<file path="config.mk">
export PLATFORM = ihp-sg13g2
export DESIGN_NAME = rc4_stream_ctrl
export DESIGN_NICKNAME = d
export VERILOG_FILES = /design/src/rtl/rc4_stream_ctrl.sv
export SDC_FILE = /design/constraint.sdc
export NUM_CORES = 1
export LEC_CHECK = 0
export BUFFER_PORTS_ARGS = -buffer_cell sg13g2_buf_2
export CORE_ASPECT_RATIO = 1.2
export CORE_UTILIZATION = 50
export DETAILED_ROUTE_END_ITERATION = 7
export GPL_TIMING_DRIVEN = 0
export MAX_ROUTING_LAYER = Metal4
export PLACE_DENSITY = 0.79
export SLEW_MARGIN = 20
export SYNTH_ARGS = -nofsm -noshare
export SYNTH_HDL_FRONTEND = slang
export SYNTH_SLANG_ARGS = --single-unit
</file>
<file path="constraint.sdc">
create_clock -name clk -period 2 [get_ports clk]
set_input_delay 0.4 -clock clk [delete_from_list [all_inputs] [get_ports clk]]
set_output_delay 0.4 -clock clk [all_outputs]
set_load 0.05 [all_outputs]
</file>
<file path="src/rtl/rc4_stream_ctrl.sv">
// rc4_stream_ctrl: host-side sequencer for the RC4 core's key, data-in and
// result byte ports. Holds a key register file, presents the key, streams
// upstream bytes straight into the core and buffers results in a 2-entry FIFO.
// Optional build macro: RC4_CTRL_ABORT_EN adds an `abort` input that returns
// any busy state to IDLE, flushing the FIFO and counters without a done pulse.
//
// Handshake rule for every byte port: a byte moves on a rising edge where
// valid and ready are both 1; a raised valid stays up until that happens,
// except when reset or abort clears the controller.
module rc4_stream_ctrl #(
  parameter  int KEY_LEN_MAX = 16,
  parameter  int LEN_W       = 16,
  localparam int AW          = $clog2(KEY_LEN_MAX)
) (
  input  logic             clk,
  input  logic             rst,
`ifdef RC4_CTRL_ABORT_EN
  input  logic             abort,
`endif
  input  logic             cfg_key_wr,
  input  logic [AW-1:0]    cfg_key_addr,
  input  logic [7:0]       cfg_key_data,
  input  logic [AW:0]      cfg_key_len,
  input  logic [LEN_W-1:0] cfg_msg_len,
  input  logic             start,
  output logic             busy,
  output logic             done,
  output logic             key_rvalid,
  input  logic             key_rready,
  output logic [7:0]       key_byte,
  output logic             data_rvalid,
  input  logic             data_rready,
  output logic [7:0]       data_byte,
  input  logic             data_wvalid,
  output logic             data_wready,
  input  logic [7:0]       data_res,
  input  logic             src_valid,
  output logic             src_ready,
  input  logic [7:0]       src_data,
  output logic             dst_valid,
  input  logic             dst_ready,
  output logic [7:0]       dst_data,
  output logic [1:0]       state_dbg
);

  typedef enum logic [1:0] {
    S_IDLE = 2'd0,
    S_KEY  = 2'd1,
    S_DATA = 2'd2,
    S_DONE = 2'd3
  } state_t;

  localparam logic [AW:0] KMAX = (AW + 1)'(KEY_LEN_MAX);

  state_t           state_q, state_d;
  logic [7:0]       key_q [KEY_LEN_MAX];
  logic [7:0]       key_d [KEY_LEN_MAX];
  logic [AW:0]      klen_q, klen_d;
  logic [AW-1:0]    kidx_q, kidx_d;
  logic [LEN_W-1:0] mlen_q, mlen_d;
  logic [LEN_W-1:0] in_cnt_q, in_cnt_d;
  logic [LEN_W-1:0] out_cnt_q, out_cnt_d;
  logic [7:0]       fifo_q [2];
  logic [7:0]       fifo_d [2];
  logic             rd_ptr_q, rd_ptr_d;
  logic [1:0]       cnt_q, cnt_d;

  logic [AW:0]      klen_norm;
  logic             abort_w;
  logic             in_act;
  logic             push;
  logic             pop;
  logic             wr_ptr;

`ifdef RC4_CTRL_ABORT_EN
  assign abort_w = abort;
`else
  assign abort_w = 1'b0;
`endif

  // Key length normalisation: zero means one byte, oversize clamps to depth.
  always_comb begin
    klen_norm = cfg_key_len;
    if (cfg_key_len == '0) klen_norm = (AW + 1)'(1);
    else if (cfg_key_len > KMAX) klen_norm = KMAX;
  end

  // Next-state, datapath and port outputs for the message sequencer.
  always_comb begin
    state_d     = state_q;
    key_d       = key_q;
    klen_d      = klen_q;
    kidx_d      = kidx_q;
    mlen_d      = mlen_q;
    in_cnt_d    = in_cnt_q;
    out_cnt_d   = out_cnt_q;
    fifo_d      = fifo_q;
    rd_ptr_d    = rd_ptr_q;
    cnt_d       = cnt_q;
    key_rvalid  = 1'b0;
    key_byte    = 8'h00;
    data_rvalid = 1'b0;
    src_ready   = 1'b0;
    data_byte   = 8'h00;
    data_wready = 1'b0;
    done        = 1'b0;
    in_act      = 1'b0;
    push        = 1'b0;
    busy        = (state_q != S_IDLE);
    state_dbg   = state_q;
    dst_valid   = (cnt_q != 2'd0);
    dst_data    = fifo_q[rd_ptr_q];
    pop         = dst_valid & dst_ready;
    // write slot sits one past the head when a single byte is buffered
    wr_ptr      = rd_ptr_q ^ cnt_q[0];

    case (state_q)
      S_IDLE: begin
        if (cfg_key_wr) key_d[cfg_key_addr] = cfg_key_data;
        if (start) begin
          klen_d    = klen_norm;
          mlen_d    = cfg_msg_len;
          kidx_d    = '0;
          in_cnt_d  = '0;
          out_cnt_d = '0;
          state_d   = S_KEY;
        end
      end
      S_KEY: begin
        key_rvalid = 1'b1;
        key_byte   = key_q[kidx_q];
        if (key_rready) begin
          kidx_d = kidx_q + AW'(1);
          if ({1'b0, kidx_q} == klen_q - (AW + 1)'(1)) state_d = S_DATA;
        end
      end
      S_DATA: begin
        in_act      = (in_cnt_q < mlen_q);
        data_rvalid = in_act & src_valid;
        src_ready   = in_act & data_rready;
        data_byte   = in_act ? src_data : 8'h00;
        if (in_act && src_valid && data_rready) in_cnt_d = in_cnt_q + LEN_W'(1);
        data_wready = (cnt_q != 2'd2) && (out_cnt_q < mlen_q);
        push        = data_wready & data_wvalid;
        if (push) begin
          fifo_d[wr_ptr] = data_res;
          out_cnt_d      = out_cnt_q + LEN_W'(1);
        end
      end
      S_DONE: begin
        done    = ~abort_w;
        state_d = S_IDLE;
      end
      default: state_d = S_IDLE;
    endcase

    cnt_d    = cnt_q + {1'b0, push} - {1'b0, pop};
    rd_ptr_d = rd_ptr_q ^ pop;

    // finish once every result is counted in and the last one has left
    if (state_q == S_DATA && out_cnt_d == mlen_q && cnt_d == 2'd0) state_d = S_DONE;

    if (abort_w && state_q != S_IDLE) begin
      state_d   = S_IDLE;
      cnt_d     = 2'd0;
      rd_ptr_d  = 1'b0;
      kidx_d    = '0;
      in_cnt_d  = '0;
      out_cnt_d = '0;
    end
  end

  // State and datapath registers with synchronous clear.
  always_ff @(posedge clk) begin
    if (rst) begin
      state_q   <= S_IDLE;
      klen_q    <= '0;
      kidx_q    <= '0;
      mlen_q    <= '0;
      in_cnt_q  <= '0;
      out_cnt_q <= '0;
      rd_ptr_q  <= 1'b0;
      cnt_q     <= 2'd0;
      for (int i = 0; i < KEY_LEN_MAX; i++) key_q[i] <= 8'h00;
      for (int i = 0; i < 2; i++) fifo_q[i] <= 8'h00;
    end else begin
      state_q   <= state_d;
      klen_q    <= klen_d;
      kidx_q    <= kidx_d;
      mlen_q    <= mlen_d;
      in_cnt_q  <= in_cnt_d;
      out_cnt_q <= out_cnt_d;
      rd_ptr_q  <= rd_ptr_d;
      cnt_q     <= cnt_d;
      for (int i = 0; i < KEY_LEN_MAX; i++) key_q[i] <= key_d[i];
      for (int i = 0; i < 2; i++) fifo_q[i] <= fifo_d[i];
    end
  end

endmodule

</file>
<file path="ihp-sg13g2_excerpts/config.mk">
# From ihp-sg13g2/config.mk (excerpt)
# The design's config.mk overrides what is set with ?=.
export DONT_USE_CELLS += \
sg13g2_lgcp_1 \
sg13g2_sighold \
sg13g2_slgcp_1 \
sg13g2_dfrbp_2
export IO_PLACER_V ?= Metal2
export IO_PLACER_H ?= Metal3
export MIN_ROUTING_LAYER    ?= Metal2
export MAX_ROUTING_LAYER    ?= Metal5
</file>
<file path="ihp-sg13g2_excerpts/tech.lef">
# From ihp-sg13g2/lef/sg13g2_tech.lef (excerpt)
LAYER Metal2
  TYPE ROUTING ;
  DIRECTION VERTICAL ;
  PITCH 0.48 ;
  WIDTH 0.20 ;
END Metal2
LAYER Metal3
  TYPE ROUTING ;
  DIRECTION HORIZONTAL ;
  PITCH 0.42 ;
  WIDTH 0.20 ;
END Metal3
LAYER Metal4
  TYPE ROUTING ;
  DIRECTION VERTICAL ;
  PITCH 0.48 ;
  WIDTH 0.20 ;
END Metal4
LAYER Metal5
  TYPE ROUTING ;
  DIRECTION HORIZONTAL ;
  PITCH 0.42 ;
  WIDTH 0.20 ;
END Metal5
# From ihp-sg13g2/lef/sg13g2_stdcell.lef (excerpt)
SITE CoreSite
  CLASS CORE ;
  SIZE 0.48 BY 3.78 ;
END CoreSite
</file>
<file path="ihp-sg13g2_excerpts/setRC.tcl">
# From ihp-sg13g2/setRC.tcl (excerpt)
# kohm/um and pF/um, for estimates until the routed wires are extracted.
set_layer_rc -layer Metal2 -resistance 2.53519E-03 -capacitance 1.69121E-04
set_layer_rc -layer Metal3 -resistance 1.54329E-03 -capacitance 1.82832E-04
set_layer_rc -layer Metal4 -resistance 6.31424E-04 -capacitance 1.66454E-04
set_layer_rc -layer Metal5 -resistance 6.84051E-04 -capacitance 8.57431E-05
set_wire_rc -signal -resistance 2.07259E-03 -capacitance 1.73072E-04
set_wire_rc -clock -resistance 2.48603E-03 -capacitance 1.44812E-04
</file>
<file path="ihp-sg13g2_excerpts/cells.lib">
/* An excerpt, not the whole library; the values are those that the flow read. Cells: for some kinds
   of gate, the type with the most instances after synthesis of run 1. Some cells of the worst setup
   path after synthesis of run 1 are included. Some of that path's arcs have their delay table, with
   only the index points near the path's slews and loads. Where several tables fit an arc's edges,
   the slowest sets its delay; tables that set no delay on this path are left out. Further tables
   are examples, with their first few index points only. Other cells, attributes and tables are
   omitted. */
/* ihp-sg13g2/lib/sg13g2_stdcell_typ_1p20V_25C.lib */
library (sg13g2_stdcell_typ_1p20V_25C) {
  delay_model : table_lookup;
  capacitive_load_unit (1,pf);
  leakage_power_unit : "1pW";
  time_unit : "1ns";
  voltage_unit : "1V";
  nom_temperature : 25;
  nom_voltage : 1.2;
  operating_conditions (sg13g2_stdcell_typ_1p20V_25C) {
    process : 1;
    temperature : 25;
    voltage : 1.2;
  }
  power_lut_template (POWER_7x7ds1) {
    variable_1 : input_transition_time;
    variable_2 : total_output_net_capacitance;
  }
  lu_table_template (TIMING_DELAY_7x7ds1) {
    variable_1 : input_net_transition;
    variable_2 : total_output_net_capacitance;
  }
  power_lut_template (passive_POWER_7x1ds1) {
    variable_1 : input_transition_time;
  }
  cell (sg13g2_a21oi_1) {
    area : 9.072;
    cell_leakage_power : 114.477;
    pin (Y) {
      direction : "output";
      function : "!((A1*A2)+B1)";
    }
    pin (A1) {
      direction : "input";
      capacitance : 0.00301392;
    }
    pin (A2) {
      direction : "input";
      capacitance : 0.00304949;
    }
    pin (B1) {
      direction : "input";
      capacitance : 0.00287829;
    }
  }
  cell (sg13g2_and2_1) {
    area : 9.072;
    pin (X) {
      direction : "output";
      function : "(A*B)";
      timing () {
        related_pin : "B";
        timing_sense : positive_unate;
        timing_type : combinational;
        cell_fall (TIMING_DELAY_7x7ds1) {
          index_1 ("0.0186, 0.0966");
          index_2 ("0.039, 0.0648, 0.108");
          values ( \
            "0.153018, 0.210706, 0.306659", \
            "0.190214, 0.247848, 0.344" \
          );
        }
      }
    }
    pin (A) {
      direction : "input";
      capacitance : 0.00254256;
    }
    pin (B) {
      direction : "input";
      capacitance : 0.00253612;
    }
  }
  cell (sg13g2_buf_1) {
    area : 7.2576;
    cell_leakage_power : 110.317;
    pin (X) {
      direction : "output";
      function : "A";
      timing () {
        related_pin : "A";
        timing_sense : positive_unate;
        timing_type : combinational;
        cell_rise (TIMING_DELAY_7x7ds1) {
          index_1 ("0.0186, 0.0966, 0.174, 0.3294, 0.6408, 1.263");
          index_2 ("0.001, 0.0234, 0.039, 0.0648, 0.108");
          values ( \
            "0.0497009, 0.115315, 0.158891, 0.230819, 0.350969", \
            "0.0829743, 0.149228, 0.192875, 0.26469, 0.385024", \
            "0.103788, 0.170779, 0.214343, 0.286279, 0.406452", \
            "0.132908, 0.202704, 0.246186, 0.317797, 0.437829", \
            "0.172056, 0.249008, 0.292117, 0.363637, 0.483223", \
            "0.224761, 0.315172, 0.358203, 0.429152, 0.5489" \
          );
        }
      }
    }
    pin (A) {
      direction : "input";
      capacitance : 0.00226339;
    }
  }
  cell (sg13g2_dfrbpq_1) {
    area : 48.9888;
    cell_leakage_power : 510.516;
    pin (Q) {
      direction : "output";
      function : "IQ";
      timing () {
        related_pin : "CLK";
        timing_sense : non_unate;
        timing_type : rising_edge;
        cell_rise (TIMING_DELAY_7x7ds1) {
          index_1 ("0.0186, 0.0966");
          index_2 ("0.001, 0.0234, 0.039");
          values ( \
            "0.156312, 0.221556, 0.264872", \
            "0.193883, 0.259702, 0.303134" \
          );
        }
      }
    }
    pin (CLK) {
      direction : "input";
      capacitance : 0.00276968;
      internal_power () {
        rise_power (passive_POWER_7x1ds1) {
          index_1 ("0.0186, 0.0966");
          values ( \
            "0.0110468, 0.0106605" \
          );
        }
      }
    }
    pin (D) {
      direction : "input";
      capacitance : 0.00141962;
    }
    pin (RESET_B) {
      direction : "input";
      capacitance : 0.00508666;
    }
    ff (IQ,IQN) {
      clear : "RESET_B'";
      clocked_on : "CLK";
      next_state : "D";
    }
  }
  cell (sg13g2_mux4_1) {
    area : 38.1024;
    pin (X) {
      direction : "output";
      function : "(A0*(!S0*!S1))+(A1*(S0*!S1))+(A2*(!S0*S1))+(A3*(S0*S1))";
      timing () {
        related_pin : "S0";
        timing_sense : negative_unate;
        timing_type : combinational;
        when : "(A2 * !A3 * S1)";
        cell_fall (TIMING_DELAY_7x7ds1) {
          index_1 ("0.3294, 0.6408, 1.263");
          index_2 ("0.001, 0.0234, 0.039");
          values ( \
            "0.296848, 0.377372, 0.417106", \
            "0.352369, 0.433161, 0.472763", \
            "0.432988, 0.514317, 0.554269" \
          );
        }
      }
    }
    pin (A0) {
      direction : "input";
      capacitance : 0.0027824;
    }
    pin (A1) {
      direction : "input";
      capacitance : 0.00275974;
    }
    pin (A2) {
      direction : "input";
      capacitance : 0.00278105;
    }
    pin (A3) {
      direction : "input";
      capacitance : 0.00284281;
    }
    pin (S0) {
      direction : "input";
      capacitance : 0.00824878;
    }
    pin (S1) {
      direction : "input";
      capacitance : 0.00501805;
    }
  }
  cell (sg13g2_nand2_1) {
    area : 7.2576;
    cell_leakage_power : 81.2456;
    pin (Y) {
      direction : "output";
      function : "!(A*B)";
      internal_power () {
        related_pin : "B";
        rise_power (POWER_7x7ds1) {
          index_1 ("0.0186, 0.0966");
          index_2 ("0.001, 0.0234, 0.039");
          values ( \
            "0.00191815, 0.00206323, 0.00203896", \
            "0.00176814, 0.00192937, 0.00193448" \
          );
        }
      }
    }
    pin (A) {
      direction : "input";
      capacitance : 0.00288593;
    }
    pin (B) {
      direction : "input";
      capacitance : 0.00297812;
    }
  }
  cell (sg13g2_nor2_1) {
    area : 7.2576;
    cell_leakage_power : 82.9235;
    pin (Y) {
      direction : "output";
      function : "!(A+B)";
    }
    pin (A) {
      direction : "input";
      capacitance : 0.00304068;
    }
    pin (B) {
      direction : "input";
      capacitance : 0.00291906;
    }
  }
}
</file>
# Use of the excerpt's cells after synthesis of run 1
# synth_cell_usage
cell	n	area_um2
nand2_1	312	2264.4
dfrbpq_1	206	10091.7
a21oi_1	188	1705.5
buf_1	109	791.1
nor2_1	82	595.1
and2_1	58	526.2
mux4_1	41	1562.2
types not in the excerpt (31)	397	4421.2
total	1393	21957.3

# Slew, load and delay along the worst setup path after synthesis of run 1
# OpenSTA, ideal clock, no wires.
# synth_launch
path_kind	register -> output
launch_clock_arrival_ns	0.0000
# synth_path_arcs
cell	arc	edge_in_out	input_transition_ns	fanout	output_load_pF	arc_delay_ns
dfrbpq_1	CLK -> Q	rise -> rise	0.0000	1	0.0023	0.1511
buf_1	A -> X	rise -> rise	0.0221	3	0.0069	0.0684
buf_1	A -> X	rise -> rise	0.0383	10	0.0839	0.2924
buf_1	A -> X	rise -> rise	0.3477	10	0.0983	0.4136
mux4_1	S0 -> X	rise -> fall	0.4067	1	0.0027	0.3168
mux4_1	A1 -> X	fall -> fall	0.0458	1	0.0025	0.1777
and2_1	B -> X	fall -> fall	0.0435	1	0.0500	0.1895
# synth_capture
arrival_time_ns	1.6095
t_required_ns	1.6000
slack_ns	-0.0095

==> results.json, run 1 <==
{
  "num_vias": 11500,
  "insertion_delay_ns": 0.30,
  "yosysUniqueCellTypes": 38,
  "antenna_found_initial": 0,
  "end_kind": "primary output",
  "p_leak_nw": 1180,
  "drc": 0,
  "pre_cts_slack_ns": -0.667,
  "grt_pass1_vias": 10800,
  "place_hpwl_um": 40000,
  "dr.pass1.iters": 5,
  "switching_power_mw": 1.91,
  "busiest_layer": "Metal2",
  "violations": "setup timing",
  "die_w_um": 226,
  "worstSetupPathType": "reg -> out",
  "routabilityCongestion": 0.603,
  "seqPwrFrac": 0.558,
  "drt-total-wl_um": 52900,
  "slowest_delay_ns": 0.20,
  "wire_per_inst_um": 29.1,
  "gr-total-overflow": 0,
  "critPathArrivalTime_ns": 1.80,
  "fin_nets": 1877,
  "crit_chain": "nor2b_2 -> a221oi_1 -> a221oi_1 -> o21ai_1 -> a221oi_1 -> a221oi_1 -> nand2b_1 -> nor4_2 -> buf_2 -> buf_8 -> and2_1 -> buf_8",
  "min_period_over_period": 1.10,
  "timing_hold_violations_final": 0,
  "metal4_usage": 0.0126,
  "clockPowerShare": 0.333,
  "comb_power_share": 0.109,
  "viasPerCell": 6.34,
  "initial_utilization": 0.507,
  "status": "complete, but fails checks",
  "p_per_area_mw_per_mm2": 378,
  "drv_fanout": 0,
  "cap_violations": 0,
  "synthToLayoutAreaGrowth_pct": 23.8,
  "ant_nets": 0,
  "grt_util_metal2": 0.311,
  "clock_path_buffers": 3,
  "rows": 60,
  "yosysSeqAreaShare": 0.460,
  "taps": 0,
  "grt_pass1_wl_um": 79200,
  "hold-worst-slack_ns": 0.267,
  "cpMostUsedCell": "a221oi_1",
  "clk_pin_slew_ns": 0.03,
  "grt_usage": 0.159,
  "fin_ws_ns": -0.201,
  "p_int_mw": 8.38,
  "crit_fanout": 8,
  "swShare": 0.185,
  "syn_area_sq_mm": 0.0220,
  "ys_seq_elements": 206,
  "cts_tree": "built",
  "grt_setup_unrepaired": "yes",
  "io_pins": 91,
  "fin_total_pwr_mw": 10.3,
  "critPathTopFamily": "compound AO/OA/AOI/OAI gates",
  "drive_above_1_share": 0.133,
  "cp_slowest_cell": "dfrbpq_2",
  "io_buffers": 78,
  "grt_max_degree": 9,
  "finClkSkew_ns": 0.00840,
  "hp-class": "in -> reg",
  "grt_util_metal3": 0.154,
  "min_period_ns": 2.20,
  "yosysWarnings": 1,
  "relSlewSlack": 0.662,
  "worst-path-buf-inv": 3,
  "max-vdd-ir-drop_uv": 14300,
  "avgSynthCellArea_sq_um": 15.8,
  "worst_slew_pin_slew_ns": 0.848,
  "drtIter0Drc": 996,
  "cts.sinks": 206,
  "finalSetupViolCount": 12,
  "netlist_instances": 1393,
  "n_antenna_cell": 0,
  "start_kind": "flip-flop",
  "final-max-slew-violation-count": 0,
  "root_buffer": "buf_8",
  "die_y_um": 265,
  "numCtsBuffers": 31,
  "htree_levels": 2,
  "fmax_mhz": 454,
  "crit_required_ns": 1.60,
  "core_area_sq_mm": 0.0433,
  "ys.flop_type": "dfrbpq_1",
  "dieArea_sq_mm": 0.0599
}
## sequential cells by signal, indices dropped and copies added (netlist names)
| signal | flops |
|---|---|
| out_cnt_q | 16 |
| state_dbg | 2 |
| fifo_q | 16 |
| mlen_q | 16 |
| rd_ptr_q | 1 |
| cnt_q | 2 |
| key_q | 128 |
| kidx_q | 4 |
| in_cnt_q | 16 |
| klen_q | 5 |
## repair_timing
action                     in CTS  in global routing
hold endpoints to repair        0                  0
setup buffers                  35                 28
setup endpoints to repair      78                 59
pin swaps                      39                 29
gates resized for setup       133                 43
hold buffers                    0                  0
## per-layer routing
| layer | wire length [um] | part of all wire |
|---|---|---|
| Metal5 | 0 | 0 |
| Metal4 | 5480 | 0.10 |
| Metal3 | 20200 | 0.38 |
| Metal2 | 27300 | 0.51 |
## kinds of logic (layout without fill, tap and decap cells)
group,count (synthesis),count (layout),synth area share
DFF,206,206,0.460
and+or+nand+nor,650,650,0.247
buffers and inverters,167,389,0.0630
xor gates and xnor gates,18,18,0.0119
muxes,73,73,0.0976
other,1,206,0.000331
AOI/OAI and AO/OA,278,278,0.121
## layout make-up
cell class	count	area [sq um]
clock buffer	33	1390
multi-input combinational	1019	10600
tie	206	1500
buffer	119	1130
inverter	28	156
sequential	206	10100
fill	2142	16200
timing repair buffer	208	2250
clock inverter	1	7.26
## per-stage QoR
stage | setup TNS (ns) | area (sq um) | cells | utilization
floorplan | 0 | 23400 | 1598 | -
global placement | -3.38 | 24200 | 1676 | 0.557
detailed placement | -21.37 | 24600 | 1744 | 0.569
CTS | -2.22 | 26900 | 1799 | 0.621
global route | -3.96 | 27200 | 1820 | 0.627
finish | -2.17 | 27200 | 1820 | 0.627
## power groups by stage
stage | sequential [mW] | combinational, mW | clock, mW
6_report | 5.73 | 1.13 | 3.42
5_1_grt | 5.74 | 1.21 | 3.59
4_1_cts | 5.73 | 1.08 | 3.44
3_5_place_dp | 5.76 | 0.972 | 0
3_3_place_gp | 5.76 | 0.909 | 0
2_1_floorplan | 5.76 | 0.659 | 0
## placed cells by master, fill, tap and decap left out, types with 46 or more instances in the layout
cell,count
a21oi_1,183
dfrbpq_1,188
tiehi,206
o21ai_1,54
nand2b_1,46
nor2_1,76
buf_2,85
and2_1,54
nand2_1,308
buf_1,189
## synth_stat cells (all sizes together), types with 9 or more instances
cell / instances / area [sq um]
nand2: 313 / 2280
dfrbpq: 206 / 10100
a21oi: 189 / 1720
buf: 139 / 1230
nor2: 82 / 595
and2: 58 / 526
o21ai: 54 / 490
nand2b: 48 / 446
mux4: 41 / 1560
nor2b: 33 / 314
mux2: 32 / 581
inv: 28 / 152
nand3: 24 / 218
nor3: 23 / 230
or2: 18 / 163
nand4: 16 / 174
a22oi: 14 / 152
nor4: 14 / 196
a221oi: 12 / 174
xnor2: 10 / 145
a21o: 9 / 114
## worst paths after layout
check / start / to / slack [ns] / cells after the start
hold / removal: cfg_msg_len[13] / mlen_q[13] / 0.27 / 3
setup / recovery: mlen_q[0] / data_byte[5] / -0.20 / 12
hold reg to reg: key_q[3] / key_q[3] / 0.29 / 2
setup reg to reg: state_dbg[1] / state_dbg[0] / -0.20 / 12
## tightest hold or removal path, cell delays in order
cell and delay, ns:
buf_2 0.06, nand2_1 0.03, a21oi_1 0.05
Power figures use the tool's default switching activity.
==> inputs of run 2 (changes only) <==
- ABC_AREA: default -> 1
- PLACE_DENSITY: 0.79 -> 0.8
- SLEW_MARGIN: 20 -> default
==> results.json, run 2 <==
{
  "p_leak_nw": 1050,
  "cpMostUsedCell": "nand2_2",
  "place_hpwl_um": 40000,
  "rr_startpoint": "out_cnt_q[2]",
  "netlist_instances": 1456,
  "crit_fanout": 4,
  "gr-total-overflow": 0,
  "root_buffer": "buf_8",
  "clk_pin_slew_ns": 0.03,
  "fin_total_pwr_mw": 12.4,
  "drt-total-wl_um": 53200,
  "initial_utilization": 0.507,
  "p_per_area_mw_per_mm2": 473,
  "timing_hold_violations_final": 0,
  "fin_ws_ns": -0.615,
  "status": "complete, but fails checks",
  "max-vdd-ir-drop_uv": 8580,
  "wire_per_inst_um": 27.9,
  "cts_tree": "built",
  "cts.sinks": 206,
  "startpoint": "out_cnt_q[2]",
  "ys.flop_type": "dfrbpq_1",
  "metal3RoutedLength_um": 21800,
  "min_period_ns": 2.61,
  "fin_area_sq_mm": 0.0262,
  "metal4_wirelength_um": 5440,
  "htree_levels": 2,
  "hold-worst-slack_ns": 0.286,
  "crit_required_ns": 2.18,
  "die_w_um": 220,
  "io_pins": 91,
  "relSlewSlack": 0.875,
  "fin_nets": 1962,
  "hp-start": "fifo_q[5]",
  "dieArea_sq_mm": 0.0563,
  "hold_buffers": 0,
  "ys_seq_elements": 206,
  "ant_nets": 0,
  "final_cell_mix": "a21oi_1 (256), o21ai_1 (218), inv_1 (212), tiehi (206), dfrbpq_1 (189)",
  "yosysMostFrequentCell": "a21oi_1",
  "clock_path_buffers": 3,
  "hp-class": "reg -> reg",
  "final_common_cell": "a21oi_1",
  "yosysWarnings": 1,
  "grt_max_degree": 9,
  "final-max-slew-violation-count": 0,
  "synth_common_cells": "a21oi_1 (269), inv_1 (222), o21ai_1 (218)",
  "fmax_mhz": 382,
  "dr.pass1.iters": 5,
  "viasPerCell": 6.25,
  "start_kind": "flip-flop",
  "io_buffers": 82,
  "rows": 58,
  "taps": 0,
  "grt_pass1_wl_um": 79700,
  "insertion_delay_ns": 0.31,
  "num_vias": 11900,
  "regMostFlops": "key_q",
  "yosysUniqueCellTypes": 31,
  "numCtsBuffers": 31,
  "drv_fanout": 0,
  "die_y_um": 256,
  "yosysSeqAreaShare": 0.494,
  "final_util": 0.649,
  "drc": 0,
  "finClkSkew_ns": 0.00855,
  "critPathTopFamily": "simple AND/OR/NAND/NOR gates",
  "largest_reg_flops": 128,
  "worst_slew_pin_slew_ns": 0.313,
  "dpl_cell_area_sq_mm": 0.0233,
  "avgSynthCellArea_sq_um": 14.0,
  "finalSetupViolCount": 32,
  "synth.largest_area_cell": "dfrbpq_1",
  "antenna_found_initial": 0,
  "synth.top_cells.by_area": "dfrbpq_1 (49%), a21oi_1 (12%), o21ai_1 (9.7%)",
  "n_antenna_cell": 0,
  "stdcell_count": 1905,
  "drtIter0Drc": 1055,
  "slowest_delay_ns": 0.20,
  "worst-path-buf-inv": 5,
  "cp_slowest_cell": "dfrbpq_2",
  "yosys.area.top_type_share": 0.494,
  "worstSetupPathType": "reg -> reg",
  "core_area_sq_mm": 0.0403,
  "critPathArrivalTime_ns": 2.80,
  "synthToLayoutAreaGrowth_pct": 28.2,
  "grt_pass1_vias": 11300,
  "syn_area_sq_mm": 0.0204,
  "min_period_over_period": 1.31,
  "drive_above_1_share": 0.158,
  "grt_usage": 0.170,
  "end_kind": "flip-flop",
  "num-fill-cells": 2012,
  "dpl.cell_count": 1828,
  "violations": "setup timing",
  "routabilityCongestion": 0.638,
  "grt_setup_unrepaired": "yes",
  "metal2_length_um": 26000,
  "cap_violations": 0
}
[run 2: cell count changes after synthesis, sizes merged, moves of 15 or more]
cell | before | now
a21oi | 189 | 270
a22oi | 14 | 35
and2 | 58 | 0
buf | 139 | 93
inv | 28 | 238
mux2 | 32 | 0
mux4 | 41 | 0
nand2 | 313 | 164
nand2b | 48 | 6
nand3 | 24 | 82
nor2 | 82 | 67
nor2b | 33 | 8
o21ai | 54 | 218
or2 | 18 | 0
[run 2: worst register-to-register path: cells and delay by family, from the launching register on]
kind	cells	stage delay, ns
and+or+nand+nor	25	1.78
buffers and inverters	5	0.46
DFF	1	0.20
AOI/OAI and AO/OA	1	0.06
[run 2: routing by layer]
metal / vias up / share of wire / track usage
Metal4: 0 / 0.10 / 0.0182
Metal1: 5715 / - / -
Metal2: 5486 / 0.49 / 0.313
Metal3: 704 / 0.41 / 0.177
Metal5: - / 0 / -
[run 2: worst paths after layout]
| check | end | cells past startpoint | slack, ns |
|---|---|---|---|
| hold reg to reg | fifo_q[5] | 2 | 0.29 |
| setup / recovery | state_dbg[0] | 31 | -0.61 |
| hold / removal | fifo_q[5] | 2 | 0.29 |
| setup reg to reg | state_dbg[0] | 31 | -0.61 |
[run 2: cell families (layout without fill, tap and decap cells)]
logic type	count (synthesis)	after routing	synth area share
xor+xnor	13	13	0.00924
compound gates	529	529	0.240
flops	206	206	0.494
simple gates	375	375	0.154
other cells	1	206	0.000355
buf+inv	332	576	0.102
[run 2: final cells by class]
class,count,area (sq um),share of cell area
clock buffer,33,1390,0.0530
sequential,206,10100,0.387
clock inverter,1,7.26,0.000277
timing repair buffer,216,2460,0.0940
buffer,88,844,0.0322
tie,206,1500,0.0571
multi-input combinational,917,8490,0.324
inverter,238,1370,0.0523
[run 2: timing repair]
| action | 4_1_cts | 5_1_grt |
|---|---|---|
| setup buffers | 55 | 18 |
| pin swaps | 18 | 37 |
| resized for setup | 172 | 52 |
| endpoints found under the setup margin | 51 | 76 |
| hold endpoints to repair | 0 | 0 |
[run 2: report_power, final]
part	switching, mW	internal, mW	total, mW
clock	1.23	2.21	3.43
combinational	1.73	1.01	2.74
sequential	0.176	6.04	6.22
total	3.13	9.26	12.4
[run 2: stage by stage]
| stage | setup TNS [ns] | worst slack, ns |
|---|---|---|
| 2_1_floorplan | -0.408 | -0.205 |
| 3_3_place_gp | -10.80 | -0.786 |
| 3_5_place_dp | -14.19 | -0.874 |
| 4_1_cts | -11.01 | -0.526 |
| 5_1_grt | -16.54 | -0.839 |
| 6_report | -9.46 | -0.615 |
==> inputs of run 3 (changes only) <==
- clock period: 2 -> 2.2 ns (I/O delays scaled with it)
==> results.json, run 3 (synthesis gave the netlist of run 2 again) <==
{
  "die_y_um": 256,
  "multi_input_area_sq_mm": 0.00864,
  "start_kind": "flip-flop",
  "drv_fanout": 0,
  "cap_violations": 0,
  "metal4_wirelength_um": 6170,
  "cts_tree": "built",
  "n_antenna_cell": 0,
  "io_pins": 91,
  "drc": 0,
  "drt-total-wl_um": 54300,
  "fmax_mhz": 370,
  "metal2_length_um": 26900,
  "grt_usage": 0.169,
  "clock_path_buffers": 3,
  "final_cell_mix": "a21oi_1 (244), o21ai_1 (218), inv_1 (212), tiehi (206), dfrbpq_1 (188)",
  "core_area_sq_mm": 0.0403,
  "end_kind": "flip-flop",
  "die_w_um": 220,
  "max-vdd-ir-drop_uv": 9910,
  "wire_per_inst_um": 28.2,
  "regMostFlops": "key_q",
  "drive_above_1_share": 0.175,
  "gr-total-overflow": 0,
  "grt_setup_unrepaired": "yes",
  "whs_path_depth": 2,
  "r2r-end": "state_dbg[1]",
  "cts.sinks": 206,
  "whs_endpoint": "key_q[45]",
  "grt_max_degree": 9,
  "slowest_delay_ns": 0.22,
  "grt_util_metal2": 0.319,
  "metal3RoutedLength_um": 21200,
  "rr_startpoint": "mlen_q[3]",
  "grt_util_metal3": 0.168,
  "rows": 58,
  "taps": 0,
  "num_vias": 12000,
  "finalSetupViolCount": 31,
  "timing_hold_violations_final": 0,
  "insertion_delay_ns": 0.31,
  "critPathArrivalTime_ns": 2.87,
  "crit_fanout": 5,
  "antenna_found_initial": 0,
  "largest_reg_flops": 128,
  "hp-class": "reg -> reg",
  "grt_pass1_vias": 11100,
  "ant_nets": 0,
  "min_period_ns": 2.70,
  "min_period_over_period": 1.23,
  "p_leak_nw": 1030,
  "dieArea_sq_mm": 0.0563,
  "routabilityCongestion": 0.642,
  "viasPerCell": 6.22,
  "clk_pin_slew_ns": 0.03,
  "busiest_layer": "Metal2",
  "drtIter0Drc": 1088,
  "initial_utilization": 0.507,
  "status": "complete, but fails checks",
  "fin_total_pwr_mw": 11.4,
  "finClkSkew_ns": 0.0140,
  "p_per_area_mw_per_mm2": 432,
  "final_common_cell": "a21oi_1",
  "hp-start": "key_q[45]",
  "violations": "setup timing",
  "worst_slew_pin_slew_ns": 0.378,
  "htree_levels": 2,
  "worstSetupPathType": "reg -> reg",
  "fin_nets": 1981,
  "fin_ws_ns": -0.501,
  "r2r_cells": 30,
  "dr.pass1.iters": 5,
  "final_util": 0.654,
  "grt_pass1_wl_um": 79400,
  "cpMostUsedCell": "nand2_2",
  "io_buffers": 82,
  "relSlewSlack": 0.849,
  "cp_slowest_cell": "dfrbpq_2",
  "final-max-slew-violation-count": 0,
  "place_hpwl_um": 40600,
  "synthToLayoutAreaGrowth_pct": 29.0,
  "num-fill-cells": 2029,
  "seq_area_sq_mm": 0.0101,
  "numCtsBuffers": 31,
  "ff2ff_setup_slack_ns": -0.50,
  "crit_required_ns": 2.37,
  "metal4_usage": 0.0184,
  "root_buffer": "buf_8"
}
==> run 3: worst max-delay path by stage <==
stage	from	to	slack [ns]	depth (start not counted)
4_1_cts	out_cnt_q[1]	state_dbg[1]	-0.41	32
5_1_grt	mlen_q[3]	state_dbg[1]	-0.67	31
6_report	mlen_q[3]	state_dbg[1]	-0.50	30
2_1_floorplan	out_cnt_q[2]	state_dbg[0]	-0.005	27
3_5_place_dp	mlen_q[14]	state_dbg[1]	-0.74	18
3_3_place_gp	mlen_q[14]	state_dbg[1]	-0.68	18
==> run 3: layout make-up <==
class,instances,share of cell area
sequential,206,0.384
multi-input combinational,917,0.328
timing repair buffer,233,0.0955
tie,206,0.0568
clock buffer,33,0.0527
inverter,238,0.0526
buffer,90,0.0297
clock inverter,1,0.000276
==> run 3: metal layers <==
metal,vias up,part of all wire
Metal1,5742,-
Metal2,5481,0.50
Metal3,751,0.39
Metal4,0,0.11
Metal5,-,0
==> run 3: power by group <==
part / switching (mW) / internal [mW]
Sequential: 0.161 / 5.49
Combinational: 1.63 / 0.964
Clock: 1.12 / 2.01
Total: 2.91 / 8.46
==> run 3: timing repair <==
item | 4_1_cts | 5_1_grt
endpoints found under the setup margin | 43 | 58
cloned | 0 | 0
setup buffers | 41 | 34
hold buffers | 0 | 0
pin swaps | 35 | 52
gates resized for setup | 138 | 103
==> run 3: critical path, delay by kind of cell (launching register included) <==
kind                      cells  cell delay, ns
AOI/OAI and AO/OA             2            0.17
xor gates and xnor gates      1            0.13
buffers and inverters         4            0.30
DFF                           1            0.22
and+or+nand+nor              23            1.75
==> run 3: stage by stage <==
| stage | TNS (ns) | std cells | worst slack (ns) | hold WS, ns | area, sq um |
|---|---|---|---|---|---|
| 3_5_place_dp | -8.55 | 1828 | -0.739 | 0.280 | 23300 |
| 2_1_floorplan | -0.00810 | 1661 | -0.00503 | 0.266 | 21900 |
| 5_1_grt | -12.88 | 1924 | -0.672 | 0.300 | 26300 |
| 4_1_cts | -5.61 | 1901 | -0.410 | 0.288 | 25600 |
| 6_report | -4.55 | 1924 | -0.501 | 0.286 | 26300 |
| 3_3_place_gp | -4.24 | 1743 | -0.680 | 0.275 | 22700 |
